===== src/rtl/cn_ff_driver_if.sv =====
// Handshake and flip-flop side signals of the CN flip-flop driver.
// The master modport is the upstream/flip-flop side; the slave modport is the driver.
interface cn_ff_driver_if #(
  parameter int unsigned WIDTH = 8
);
  logic             in_valid;
  logic [WIDTH-1:0] in_data;
  logic             in_ready;
  logic             c;
  logic             n;
  logic             q_fb;
  logic             done;
  logic             word_err;
  logic [7:0]       err_count;

  modport master (
    output in_valid, in_data, q_fb,
    input  in_ready, c, n, done, word_err, err_count
  );

  modport slave (
    input  in_valid, in_data, q_fb,
    output in_ready, c, n, done, word_err, err_count
  );
endinterface


===== src/rtl/cn_ff_driver.sv =====
// Serializes words LSB-first onto a CN flip-flop, pulsing c only when the stored bit must change,
// and checks q feedback two edges behind the drive.
module cn_ff_driver #(
  parameter int unsigned WIDTH = 8
) (
  input  logic           clk,
  input  logic           rst,
  cn_ff_driver_if.slave  bus
);

  localparam int unsigned CNT_W   = $clog2(WIDTH + 1);
  localparam int unsigned ERR_W   = 8;
  localparam logic [ERR_W-1:0] ERR_MAX = '1;

  typedef enum logic [1:0] {
    IDLE  = 2'd0,
    DRIVE = 2'd1,
    DRAIN = 2'd2
  } state_t;

  state_t             state_q, state_d;
  logic [WIDTH-1:0]   sh_q, sh_d;
  logic [CNT_W-1:0]   cnt_q, cnt_d;
  logic               track_q, track_d;
  logic               track_valid_q, track_valid_d;
  logic               c_q, c_d;
  logic               n_q, n_d;
  logic               exp1_q, exp1_d;
  logic               v1_q, v1_d;
  logic               exp2_q, exp2_d;
  logic               v2_q, v2_d;
  logic               done_q, done_d;
  logic               word_err_q, word_err_d;
  logic [ERR_W-1:0]   err_count_q, err_count_d;

  logic               drive;
  logic               bit_v;
  logic               mismatch;

  // State register and all registered outputs
  always_ff @(posedge clk) begin
    if (rst) begin
      state_q       <= IDLE;
      sh_q          <= '0;
      cnt_q         <= '0;
      track_q       <= 1'b0;
      track_valid_q <= 1'b0;
      c_q           <= 1'b0;
      n_q           <= 1'b0;
      exp1_q        <= 1'b0;
      v1_q          <= 1'b0;
      exp2_q        <= 1'b0;
      v2_q          <= 1'b0;
      done_q        <= 1'b0;
      word_err_q    <= 1'b0;
      err_count_q   <= '0;
    end else begin
      state_q       <= state_d;
      sh_q          <= sh_d;
      cnt_q         <= cnt_d;
      track_q       <= track_d;
      track_valid_q <= track_valid_d;
      c_q           <= c_d;
      n_q           <= n_d;
      exp1_q        <= exp1_d;
      v1_q          <= v1_d;
      exp2_q        <= exp2_d;
      v2_q          <= v2_d;
      done_q        <= done_d;
      word_err_q    <= word_err_d;
      err_count_q   <= err_count_d;
    end
  end

  // Next-state, encoding and check pipeline
  always_comb begin
    state_d       = state_q;
    sh_d          = sh_q;
    cnt_d         = cnt_q;
    track_d       = track_q;
    track_valid_d = track_valid_q;
    c_d           = 1'b0;
    n_d           = 1'b0;
    exp1_d        = exp1_q;
    v1_d          = 1'b0;
    exp2_d        = exp1_q;
    v2_d          = v1_q;
    done_d        = 1'b0;
    word_err_d    = word_err_q;
    err_count_d   = err_count_q;
    drive         = 1'b0;
    bit_v         = 1'b0;
    mismatch      = v2_q && (bus.q_fb != exp2_q);

    case (state_q)
      IDLE: begin
        if (bus.in_valid) begin
          state_d    = DRIVE;
          sh_d       = bus.in_data >> 1;
          cnt_d      = CNT_W'(1);
          drive      = 1'b1;
          bit_v      = bus.in_data[0];
          word_err_d = 1'b0;
        end
      end
      DRIVE: begin
        if (cnt_q == CNT_W'(WIDTH)) begin
          state_d = DRAIN;
        end else begin
          drive = 1'b1;
          bit_v = sh_q[0];
          sh_d  = sh_q >> 1;
          cnt_d = cnt_q + CNT_W'(1);
        end
      end
      DRAIN: begin
        state_d = IDLE;
        done_d  = 1'b1;
      end
      default: begin
        state_d = IDLE;
      end
    endcase

    // Change only when the flip-flop content is unknown or differs from the new bit
    if (drive) begin
      c_d           = !track_valid_q || (bit_v != track_q);
      n_d           = c_d & bit_v;
      track_d       = bit_v;
      track_valid_d = 1'b1;
      exp1_d        = bit_v;
      v1_d          = 1'b1;
    end

    if (mismatch) begin
      word_err_d = 1'b1;
      if (err_count_q != ERR_MAX) begin
        err_count_d = err_count_q + ERR_W'(1);
      end
    end
  end

  assign bus.in_ready  = (state_q == IDLE);
  assign bus.c         = c_q;
  assign bus.n         = n_q;
  assign bus.done      = done_q;
  assign bus.word_err  = word_err_q;
  assign bus.err_count = err_count_q;

endmodule


===== src/flat_wrapper.sv =====
// flat-port wrapper written by rule: the top's interface ports become plain ports
module cn_ff_driver_flat 
#(
  parameter int unsigned WIDTH = 8
)
  (clk, rst, bus_in_valid, bus_in_data, bus_q_fb, bus_in_ready, bus_c, bus_n, bus_done, bus_word_err, bus_err_count);
  cn_ff_driver_if #(.WIDTH(WIDTH)) bus_i ();
  input  logic clk;
  input  logic rst;
  input wire logic [$bits(bus_i.in_valid)-1:0] bus_in_valid;
  input wire logic [$bits(bus_i.in_data)-1:0] bus_in_data;
  input wire logic [$bits(bus_i.q_fb)-1:0] bus_q_fb;
  output wire logic [$bits(bus_i.in_ready)-1:0] bus_in_ready;
  output wire logic [$bits(bus_i.c)-1:0] bus_c;
  output wire logic [$bits(bus_i.n)-1:0] bus_n;
  output wire logic [$bits(bus_i.done)-1:0] bus_done;
  output wire logic [$bits(bus_i.word_err)-1:0] bus_word_err;
  output wire logic [$bits(bus_i.err_count)-1:0] bus_err_count;
  assign bus_i.in_valid = bus_in_valid;
  assign bus_i.in_data = bus_in_data;
  assign bus_i.q_fb = bus_q_fb;
  assign bus_in_ready = bus_i.in_ready;
  assign bus_c = bus_i.c;
  assign bus_n = bus_i.n;
  assign bus_done = bus_i.done;
  assign bus_word_err = bus_i.word_err;
  assign bus_err_count = bus_i.err_count;
  cn_ff_driver #(.WIDTH(WIDTH)) u_core (.clk(clk), .rst(rst), .bus(bus_i));
endmodule

===== config.mk =====
export PLATFORM = ihp-sg13g2
export DESIGN_NAME = cn_ff_driver_flat
export DESIGN_NICKNAME = d
export VERILOG_FILES = /design/src/rtl/cn_ff_driver_if.sv /design/src/rtl/cn_ff_driver.sv /design/src/flat_wrapper.sv
export SDC_FILE = /design/constraint.sdc
export NUM_CORES = 1
export LEC_CHECK = 0
export ABC_AREA = 1
export BUFFER_PORTS_ARGS = -buffer_cell sg13g2_buf_4
export CAP_MARGIN = 0
export CORE_MARGIN = 35
export CORE_UTILIZATION = 30
export DETAILED_ROUTE_END_ITERATION = 8
export GPL_ROUTABILITY_DRIVEN = 1
export MAX_ROUTING_LAYER = Metal4
export PLACE_DENSITY_LB_ADDON = 0.05
export SLEW_MARGIN = 20
export SYNTH_ARGS = -nofsm -noshare
export SYNTH_HDL_FRONTEND = slang
export SYNTH_SLANG_ARGS = --single-unit

===== constraint.sdc =====
create_clock -name clk -period 1 [get_ports clk]
set_input_delay 0.15 -clock clk [delete_from_list [all_inputs] [get_ports clk]]
set_output_delay 0.15 -clock clk [all_outputs]
set_load 0.005 [all_outputs]

**After elaboration in Yosys (flattened, before gate mapping)**

Index checks and enable logic that the tools add are counted.

- Divide/modulo/power cells: 0
- Reductions and logical operators: 12
- Shifts and indexed selects: 0
- $lt $le $gt $ge: 0
- Equality and inequality tests: 9
- Muxes and demuxes: 20
- $add $sub $neg: 2
- Bitwise gates (word level): 2
- Multiply operators: 0

Operators by type and width:

| operator | count |
|---|---|
| 2-to-1 mux 8 bit | 2 |
| one-hot mux 8 bit (2 select lines) | 1 |
| 2-to-1 mux 1 bit | 9 |
| adder 8 x 1 -> 8 bit (second input constant) | 1 |
| 2-to-1 mux 4 bit | 2 |
| inequality test 8 bit (second input constant) | 1 |
| one-hot mux 4 bit (2 select lines) | 1 |
| AND reduction 2 bit | 3 |
| nonzero test 2 bit | 3 |
| adder 4 x 1 -> 4 bit (second input constant) | 1 |
| == test 4 bit (second input constant) | 1 |
| 2-to-1 mux 2 bit | 2 |
| inequality test 2 bit (second input constant) | 2 |
| one-hot mux 1 bit (2 select lines) | 2 |
| one-hot mux 2 bit (2 select lines) | 1 |
| AND reduction 3 bit | 1 |
| == test 2 x 1 -> 1 bit (second input constant) | 1 |
| == test 2 bit (second input constant) | 1 |
| logical NOT 2 bit | 1 |
| inequality test 1 bit | 2 |
| inequality test 2 x 1 -> 1 bit (second input constant) | 1 |
| OR reduction 2 bit | 1 |
| AND 1 bit | 1 |
| logical AND 1 bit | 1 |
| other kinds (3) | 3 |

- Input bits: 12
- Output and inout port bits: 13
- Word-level logic and storage cells: 58
- Flip-flop bits (word level): 31
- Memories kept: 0
- Latch bits: 0
- Memory bits (read-only): 0
- Bits in writable memories: 0

**Longest topological paths before layout**

Gate-level depths: netlist of run 1.

- Word-level depth: 6
- Depth in mapped cells: 8
- Mapped depth without buffers: 7

**Worst setup path before layout of run 1**

Ideal clock, no wire load.

- Path type: register -> register
- Start: register u_core.err_count_q[0] (netlist: u_core.bus.err_count[0])
- End: register u_core.err_count_q[0] (netlist: u_core.bus.err_count[0])
- Arrival time: 0.914 ns
- Period minus slack after synthesis: 1.035 ns
- Path buffers: 0
- Cell stages (with the launch flop): 7
- Setup time: 0.120 ns
- Setup slack: -0.035 ns
- Data required time: 0.880 ns
- Cell sequence: dfrbpq_1 > nand3_1 > nor3_2 > nand4_1 > nand3_1 > nand2_1 > nor2_1

- Word-level cells in the longest chain between the ends: 2
- Elaborated cells between the ends (all ways): 3
- Classes of those cells: add/sub: 1; eq/ne: 1; reduce/logical: 1

RTL lines:

| what | RTL line | text |
|---|---|---|
| from (decl) | cn_ff_driver.sv:34 | `logic [ERR_W-1:0] err_count_q, err_count_d;` |
| from (signal assigned) | cn_ff_driver.sv:71 | `err_count_q <= err_count_d;` |
| branches (longest 2 deep; another with adder 8 x 1 -> 8 bit) | n/a |  |

Parallel ways; which one is timed is not known.
A chain may end at the register's enable or synchronous reset.

**Worst setup path after layout of run 1**

- Start: register u_core.err_count_q[1] (netlist: u_core.bus.err_count[1])
- End: register u_core.err_count_q[1] (netlist: u_core.bus.err_count[1])

The elaborated chain is that of the path after synthesis.

==> qor.yml, run 1 <==
hold_path:
  min_to: "u_core.bus.err_count[7]"
  min_from: "rst"
  whs_path_depth: 2
  hold_class: "input port to register"
finish:
  stdcell_area_um2: 3580
  nets: 260
  layout_common_cells: "buf_4 (33), buf_1 (30), tiehi (30)"
  diodes: 0
  final_cell_count_no_fill: 253
  final_common_cell: "buf_4"
  drive_gt1_share_pct: 24.1
  fin_util_pct: 44.5
  syn_to_final_growth_pct: 38.2
run_status:
  status: "finished clean"
grt:
  antenna_found_initial: 0
  grt_pass1_vias: 1253
  grt_remaining_overflow: 0
  grtUsageTotal_pct: 3.97
  grt_pass1_wl_um: 8060
  grt_max_degree: 9
critical_path:
  r2r_start: "u_core.bus.err_count[1]"
  r2r_slack_ns: 0.03
  path_common_cell: "nand3_1"
  worstSetupEndpointType: "register"
  reg2reg_depth: 7
  r2r-end: "u_core.bus.err_count[1]"
  critPathLaunchType: "register"
  worst-path-buf-inv: 1
  max_stage_delay_ns: 0.19
  cp_max_fo: 6
  critical_path_arrival_ns: 1.08
  path_depth: 7
  cp.required_ns: 1.10
  crit_type: "register to register"
  critical-path-top-delay-family: "simple AND/OR/NAND/NOR gates"
  cpMaxStageDelayCell: "dfrbpq_2"
  path_cells: "nand3_1, nor3_2, nand4_1, buf_2, nand3_1, nand2_1, nor2_1"
clocking:
  clkSlewWorstSetupHoldPaths_ns: 0.04
  cts_hold_buf: 0
  cts_buffer_depth: 2
  numCtsBuffers: 9
  clock_sinks: 30
  clock-root-buffer: "buf_4"
  tritoncts: "built"
  clk_latency_ns: 0.22
  htreeDepth: 3
timing:
  period_minus_slack_ns: 0.974
  setup_viol: 0
  slew_headroom_pct: 93.7
  clock-skew-final_ns: 0.00624
  drv_slew: 0
  fmaxAchievable_mhz: 1030
  rsz0062_at_grt: "yes"
  fin_crit_sh_pct: 97.4
  hold_viol_final: 0
  drv_fanout: 0
  fin_ws_ns: 0.0263
  worstMarginPinSlew_ns: 0.157
placed_design:
  dp_slack_ns: 0.0189
  postPlaceCellArea_um2: 3280
  portBuffers: 24
  place_hpwl_um: 4070
  gp_congestion: 0.609
  place_inst: 227
job:
  max_cap_viol_count: 0
floorplan:
  start_util_pct: 32.2
  tapCellCount: 0
  core_area_um2: 8050
  die_h_um: 163
  die_w_um: 163
  rows: 23
  io_pins: 25
  die_area_um2: 26600
synth:
  ys_seq_elements: 30
  syn-cell-area_um2: 2590
  yosysSeqAreaShare_pct: 56.7
  synthCells: 158
  syn_avg_cell_area_um2: 16.4
  ys_warn_count: 1
  synth_cell_types: 24
pwr:
  power_density_nw_per_um2: 740
  cellLeakagePower_nw: 293
  ir_drop_uv: 3970
route:
  dr.pass1.iters: 4
  routedWlPerCell_um: 21.0
  via_per_inst: 4.89
  drt_iter0_drc: 61
  drc_errors: 0
  postRouteWirelength_um: 5320
  ant_nets: 0
  vias: 1238
==> power breakdown <==
part	switching [mW]	internal [mW]
clock	0.307	0.390
combinational	0.121	0.107
sequential	0.0212	1.70
total	0.449	2.20
==> final cells by class <==
class	count	area [um^2]
timing repair buffer	55	599
fill	513	4470
sequential	30	1480
inverter	14	88.9
clock inverter	2	10.9
multi-input combinational	108	1020
tie	30	218
clock buffer	14	167
==> worst reg2reg max path: stages (launching register included) <==
cell      delay, ns
dfrbpq_2       0.19
nand3_1        0.12
nor3_2         0.14
nand4_1        0.12
buf_2          0.13
nand3_1        0.05
nand2_1        0.05
nor2_1         0.05
==> flip-flops by register name, summed over array words and instances, names as in the netlist, 2 cells and up <==
register              cells
u_core.state_q            2
u_core.cnt_q              4
u_core.sh_q               7
u_core.bus.err_count      8
==> repair_timing <==
item                                    CTS  global route
setup buffers                             1             9
pin swaps                                 1             7
endpoints found under the setup margin    1            21
hold endpoints to repair                  0             0
resized for setup                         2            16
==> worst max-delay path by stage <==
| stage | start | end |
|---|---|---|
| 3_3_place_gp | u_core.state_q[1] | u_core.sh_q[2] |
| 2_1_floorplan | u_core.bus.err_count[0] | u_core.bus.err_count[0] |
| 5_1_grt | u_core.bus.err_count[0] | u_core.bus.err_count[1] |
| 4_1_cts | u_core.bus.err_count[1] | u_core.bus.err_count[1] |
| 6_report | u_core.bus.err_count[1] | u_core.bus.err_count[1] |
| 3_5_place_dp | u_core.bus.err_count[1] | u_core.bus.err_count[1] |
==> cell families after synthesis <==
logic type | share of synthesized area [%]
flops | 56.7
other cells | 0.280
compound gates | 13.8
xor+xnor | 3.92
simple gates | 20.6
buf+inv | 4.76
==> routing by layer <==
layer   track usage [%]  vias to the layer above  wire (um)
Metal4                0                        0         48
Metal2             7.81                      522       3240
Metal5                -                        -          0
Metal1                -                      703          -
Metal3             4.06                       13       2040
==> per-stage QoR <==
| step | TNS, ns | power (mW) | hold slack (ns) |
|---|---|---|---|
| after floorplan | -0.00155 | 1.85 | 0.246 |
| after global placement | 0 | 1.94 | 0.254 |
| final | 0 | 2.65 | 0.0828 |
| after global routing | -0.166 | 2.77 | 0.0598 |
| after CTS | 0 | 2.66 | 0.0745 |
| after detailed placement | 0 | 1.95 | 0.255 |
==> synthesized netlist by cell type <==
cell type | number | share of area (%)
dfrbpq_1 | 30 | 57
a21oi_1 | 27 | 9.4
nand2_1 | 18 | 5.0
nand3_1 | 16 | 5.6
inv_1 | 13 | 2.7
nor2_1 | 13 | 3.6
nor2b_1 | 8 | 2.8
o21ai_1 | 8 | 2.8
xnor2_1 | 5 | 2.8
buf_1 | 3 | 0.84
nand4_1 | 2 | 0.84
nor2_2 | 2 | 0.84
xor2_1 | 2 | 1.1
a21oi_2 | 1 | 0.56
a221oi_1 | 1 | 0.56
a22oi_1 | 1 | 0.42
and3_1 | 1 | 0.49
buf_2 | 1 | 0.35
buf_4 | 1 | 0.56
inv_2 | 1 | 0.28
nand2b_1 | 1 | 0.35
nor3_1 | 1 | 0.35
nor3_2 | 1 | 0.63
tiehi | 1 | 0.28
(Power assumes the default switching activity.)
==> inputs of run 2 (changes only) <==
SETUP_SLACK_MARGIN = 0.5   (was not set)
==> run 2 against run 1 <==
Effect of this change: critical path depth unchanged; cell count is 4.7% higher; die area stayed put; global-route usage up 0.14 points; critical endpoint is now u_core.sh_q[1].
==> qor.yml, run 2 (synthesis results as in run 1) <==
run_status:
  status: "finished clean"
clocking:
  tritoncts: "built"
  htreeDepth: 3
  clock-root-buffer: "buf_4"
  cts_buffer_depth: 2
  clock_sinks: 30
  clk_latency_ns: 0.22
  cts_hold_buf: 0
  clkSlewWorstSetupHoldPaths_ns: 0.04
  numCtsBuffers: 9
timing:
  drv_fanout: 0
  hold_viol_final: 0
  period_minus_slack_ns: 0.967
  fin_ws_ns: 0.0330
  slew_headroom_pct: 91.6
  fmaxAchievable_mhz: 1030
  drv_slew: 0
  rsz0062_at_grt: "yes"
  worstMarginPinSlew_ns: 0.211
  fin_crit_sh_pct: 96.7
  hold-worst-slack_ns: 0.122
  clock-skew-final_ns: 0.00289
  setup_viol: 0
floorplan:
  tapCellCount: 0
  die_w_um: 163
  die_h_um: 163
  rows: 23
  io_pins: 25
  start_util_pct: 32.2
  core_area_um2: 8050
  die_area_um2: 26600
finish:
  nets: 272
  layout_common_cells: "buf_1 (31), tiehi (30), buf_4 (24)"
  final_common_cell: "buf_1"
  largest_reg_flops: 8
  drive_gt1_share_pct: 35.8
  diodes: 0
  syn_to_final_growth_pct: 52.1
  nFillCells: 500
grt:
  grtUsagemetal3_pct: 4.14
  grtUsageTotal_pct: 4.11
  antenna_found_initial: 0
  use_metal2_pct: 8.18
  grt_pass1_vias: 1348
  grtUsagemetal4_pct: 0
  grt_max_degree: 9
  grt_pass1_wl_um: 8590
  grt_remaining_overflow: 0
  busiest_layer: "Metal2"
route:
  via_per_inst: 5.01
  drc_errors: 0
  drt_iter0_drc: 56
  routedWlPerCell_um: 20.9
  ant_nets: 0
  dr.pass1.iters: 4
  vias: 1328
  postRouteWirelength_um: 5530
placed_design:
  portBuffers: 24
  gp_congestion: 0.604
  dp_slack_ns: 0.00142
  place_hpwl_um: 4060
hold_path:
  min_from: "rst"
  hold_class: "input port to register"
pwr:
  ir_drop_uv: 5860
  power_density_nw_per_um2: 690
  power_mw: 2.72
  cellLeakagePower_nw: 279
critical_path:
  critPathLaunchType: "register"
  critical_path_arrival_ns: 1.07
  worstSetupEndpointType: "register"
  cp_max_fo: 4
  crit_type: "register to register"
  cp.required_ns: 1.10
  setup.worst_path.start: "u_core.cnt_q[2]"
  r2r_start: "u_core.cnt_q[2]"
job:
  max_cap_viol_count: 0
run 2: cell count changes in the layout (fill, tap and decap cells not counted), moves of 5 or more:
| cell | previous run | this run |
|---|---|---|
| a21oi_1 | 26 | 20 |
| a21oi_2 | 2 | 8 |
| buf_2 | 5 | 10 |
| buf_4 | 33 | 24 |
| buf_8 | 1 | 16 |
| dfrbpq_1 | 24 | 16 |
| dfrbpq_2 | 6 | 14 |
| inv_1 | 11 | 6 |
run 2: path summary, 6_finish.rpt:
check	end	slack (ns)	depth (start not counted)
max reg2reg	u_core.sh_q[1]	0.03	7
max	u_core.sh_q[1]	0.03	7
min reg2reg	u_core.v2_q	0.27	1
min	u_core.sh_q[6]	0.12	2
run 2: worst max-delay path, cell delays in order, from the launching register on:
cell,delay (ns)
dfrbpq_2,0.20
inv_4,0.03
nand4_1,0.15
a21oi_2,0.19
inv_4,0.06
buf_2,0.08
o21ai_1,0.08
a21oi_1,0.05
run 2: power breakdown:
group	switching (mW)	internal (mW)	total [mW]
clock network	0.305	0.391	0.695
registers	0.0232	1.71	1.73
logic	0.142	0.156	0.298
total	0.470	2.25	2.72
run 2: routing by layer:
layer,up-vias,wire length (um)
Metal5,-,0
Metal3,15,2060
Metal4,0,91
Metal1,732,-
Metal2,581,3370
run 2: final cells by class:
type                            count  area [um^2]  share of cell area [%]
Inverter                           14          112                    2.85
Multi-Input combinational cell    108         1070                    27.0
Clock buffer                       14          167                    4.23
Timing Repair Buffer               67          875                    22.2
Clock inverter                      2         10.9                   0.276
Sequential cell                    30         1500                    37.9
Tie cell                           30          218                    5.52
run 2: through the flow:
step | setup TNS (ns) | instance area [um^2] | cells | utilization [%]
floorplan | -0.00155 | 2920 | 187 | -
finish | 0 | 3940 | 265 | 49.0
global route | -0.517 | 3940 | 265 | 49.0
detailed placement | 0 | 3310 | 226 | 41.1
global placement | 0 | 3310 | 226 | 41.1
CTS | 0 | 3800 | 260 | 47.2
run 2: repair_timing:
item,CTS,global route
pin swaps,11,11
setup buffers,18,5
endpoints found under the setup margin,40,41
gates resized for setup,39,22
==> inputs of run 3 (changes only) <==
ABC_AREA = 0   (was 1)
==> run 3 against run 2 <==
Effect of this change: final area rose by 7.2%; power fell by 2.3%; wire length rose by 7.8%; synthesized area rose by 6.2%; die area rose by 3.5%; clock skew rose by 0.0018 ns; utilization fell by 0.19 points; fmax rose by 2.1%; count of clock-buffer cells in the layout fell by 1; critical endpoint is now u_core.bus.err_count[2]; largest cell class unchanged; highest routed layer unchanged.
==> qor.yml, run 3 <==
synth:
  syn-cell-area_um2: 2750
  yosysSeqAreaShare_pct: 53.4
  ys_seq_elements: 30
  synth_top_area_cell: "dfrbpq_1"
  synth_top_area_share_pct: 53.4
  synth_ff_type: "dfrbpq_1"
  synth_cell_types: 28
  synth_area_leaders: "dfrbpq_1 (53%), a21oi_1 (5.9%), mux2_1 (5.9%)"
  synth_commonest_cells: "dfrbpq_1 (30), a21oi_1 (18), nor3_1 (18), nand2_1 (12)"
  ys_warn_count: 1
  synthCells: 162
  syn_avg_cell_area_um2: 17.0
  yosysMostFrequentCell: "dfrbpq_1"
route:
  via_per_inst: 5.18
  postRouteWirelength_um: 5960
  ant_nets: 0
  routedWlPerCell_um: 22.3
  drc_errors: 0
  highest-signal-layer: "Metal4"
  drt_iter0_drc: 56
  dr.pass1.iters: 4
  wl_metal2_um: 3430
  route.metal4.wl_um: 139
  route.metal3.wl_um: 2390
  vias: 1384
pwr:
  cellLeakagePower_nw: 305
  switchingPower_uw: 454
  switching_share_pct: 17.1
  ir_drop_uv: 5840
  power_frac_comb_pct: 9.9
  cell_internal_pwr_mw: 2.21
  power_frac_seq_pct: 64.5
  power_density_nw_per_um2: 629
  power_mw: 2.66
  pwr-share-clk_pct: 25.6
finish:
  layout_common_cells: "buf_1 (32), tiehi (30), buf_4 (27)"
  syn_to_final_growth_pct: 53.5
  diodes: 0
  largest_reg_flops: 8
  drive_gt1_share_pct: 40.8
  nFillCells: 515
  stdcell_area_um2: 4230
  final_cell_count_no_fill: 267
  fin_util_pct: 48.8
  final_common_cell: "buf_1"
  nets: 275
timing:
  drv_fanout: 0
  fin_crit_sh_pct: 94.7
  fin_tns_setup_ns: 0
  rsz0062_at_grt: "yes"
  worstMarginPinSlew_ns: 0.227
  period_minus_slack_ns: 0.947
  setup_viol: 0
  slew_headroom_pct: 91.0
  hold-worst-slack_ns: 0.0875
  fin_ws_ns: 0.0530
  hold_viol_final: 0
  drv_slew: 0
  clock-skew-final_ns: 0.00473
  fmaxAchievable_mhz: 1060
clocking:
  clock-root-buffer: "buf_4"
  cts_hold_buf: 0
  numCtsBuffers: 9
  clk_latency_ns: 0.22
  htreeDepth: 3
  tritoncts: "built"
  cts_buffer_depth: 2
  clock_sinks: 30
  clkSlewWorstSetupHoldPaths_ns: 0.04
critical_path:
  crit_end: "u_core.bus.err_count[2]"
  critPathLaunchType: "register"
  worstSetupEndpointType: "register"
  cpMaxStageDelayCell: "and4_2"
  r2r-end: "u_core.bus.err_count[2]"
  crit_type: "register to register"
  path_cells: "and4_2, a221oi_1, buf_2, a21o_1, a21oi_1"
  cp_max_fo: 7
  critical_path_arrival_ns: 1.04
  cp.required_ns: 1.09
  reg2reg_depth: 5
  max_stage_delay_ns: 0.20
  r2r_start: "u_core.bus.err_count[2]"
  r2r_slack_ns: 0.05
  setup.worst_path.start: "u_core.bus.err_count[2]"
floorplan:
  rows: 24
  die_h_um: 166
  start_util_pct: 31.8
  tapCellCount: 0
  core_area_um2: 8670
  die_w_um: 166
  die_area_um2: 27500
  io_pins: 25
grt:
  antenna_found_initial: 0
  grt_pass1_vias: 1451
  grt_pass1_wl_um: 9130
  grt_remaining_overflow: 0
  grt_max_degree: 9
  grtUsageTotal_pct: 4.08
run_status:
  status: "finished clean"
placed_design:
  place_inst: 222
  gp_congestion: 0.609
  postPlaceCellArea_um2: 3450
  place_hpwl_um: 4330
  dp_slack_ns: -0.000476
  portBuffers: 24
job:
  max_cap_viol_count: 0
hold_path:
  hold_class: "input port to register"
## run 3: changes by cell type in the layout (fill, tap and decap cells not counted), moves of 6 or more
cell	change
a21oi_1	-12
inv_2	-6
mux2_1	+9
nand3_1	-7
nor2_1	-6
nor3_2	+14
## run 3: what timing repair did
item,4_1_cts,5_1_grt
setup endpoints to repair,41,42
resized for setup,46,23
pin swaps,16,21
setup buffers,19,11
hold endpoints to repair,0,0
## run 3: how the worst min path moves through the flow
stage | from | to | slack, ns | depth (start not counted)
after global placement | u_core.v1_q | u_core.v2_q | 0.25 | 1
after global routing | rst | u_core.state_q[1] | 0.08 | 2
final | rst | u_core.state_q[1] | 0.09 | 2
after detailed placement | u_core.v1_q | u_core.v2_q | 0.25 | 1
after CTS | rst | u_core.state_q[1] | 0.08 | 2
after floorplan | u_core.v1_q | u_core.v2_q | 0.24 | 1
## run 3: kinds of logic after synthesis
family	synth area share (%)
AND/OR/NAND/NOR	23.8
flip-flops	53.4
multiplexers	5.93
other	0.264
buffers and inverters	4.94
AO/OA/AOI/OAI	9.62
XOR/XNOR	2.11
## run 3: critical path, delay by kind of cell (launching register included)
family / cells / cell delay (ns)
flip-flops: 1 / 0.19
buffers and inverters: 1 / 0.13
AO/OA/AOI/OAI: 3 / 0.29
AND/OR/NAND/NOR: 1 / 0.20
## run 3: routing by layer
layer | up-vias | track usage [%]
Metal1 | 758 | -
Metal5 | - | -
Metal2 | 600 | 7.66
Metal3 | 26 | 4.47
Metal4 | 0 | 0
## run 3: layout make-up
class / count / area, um^2 / share of cell area, %
repair buffers: 70 / 929 / 22.0
tie cells: 30 / 218 / 5.15
multi-input cells: 113 / 1360 / 32.2
clock buffers: 13 / 160 / 3.78
inverters: 9 / 50.8 / 1.20
flip-flops and latches: 30 / 1500 / 35.5
clock inverters: 2 / 10.9 / 0.258
## run 3: power groups by stage
stage	Sequential, mW	Combinational (mW)	Clock, mW
2_1_floorplan	1.72	0.143	0
3_3_place_gp	1.73	0.195	0
3_5_place_dp	1.73	0.199	0
4_1_cts	1.71	0.235	0.708
5_1_grt	1.72	0.285	0.754
6_report	1.72	0.262	0.681
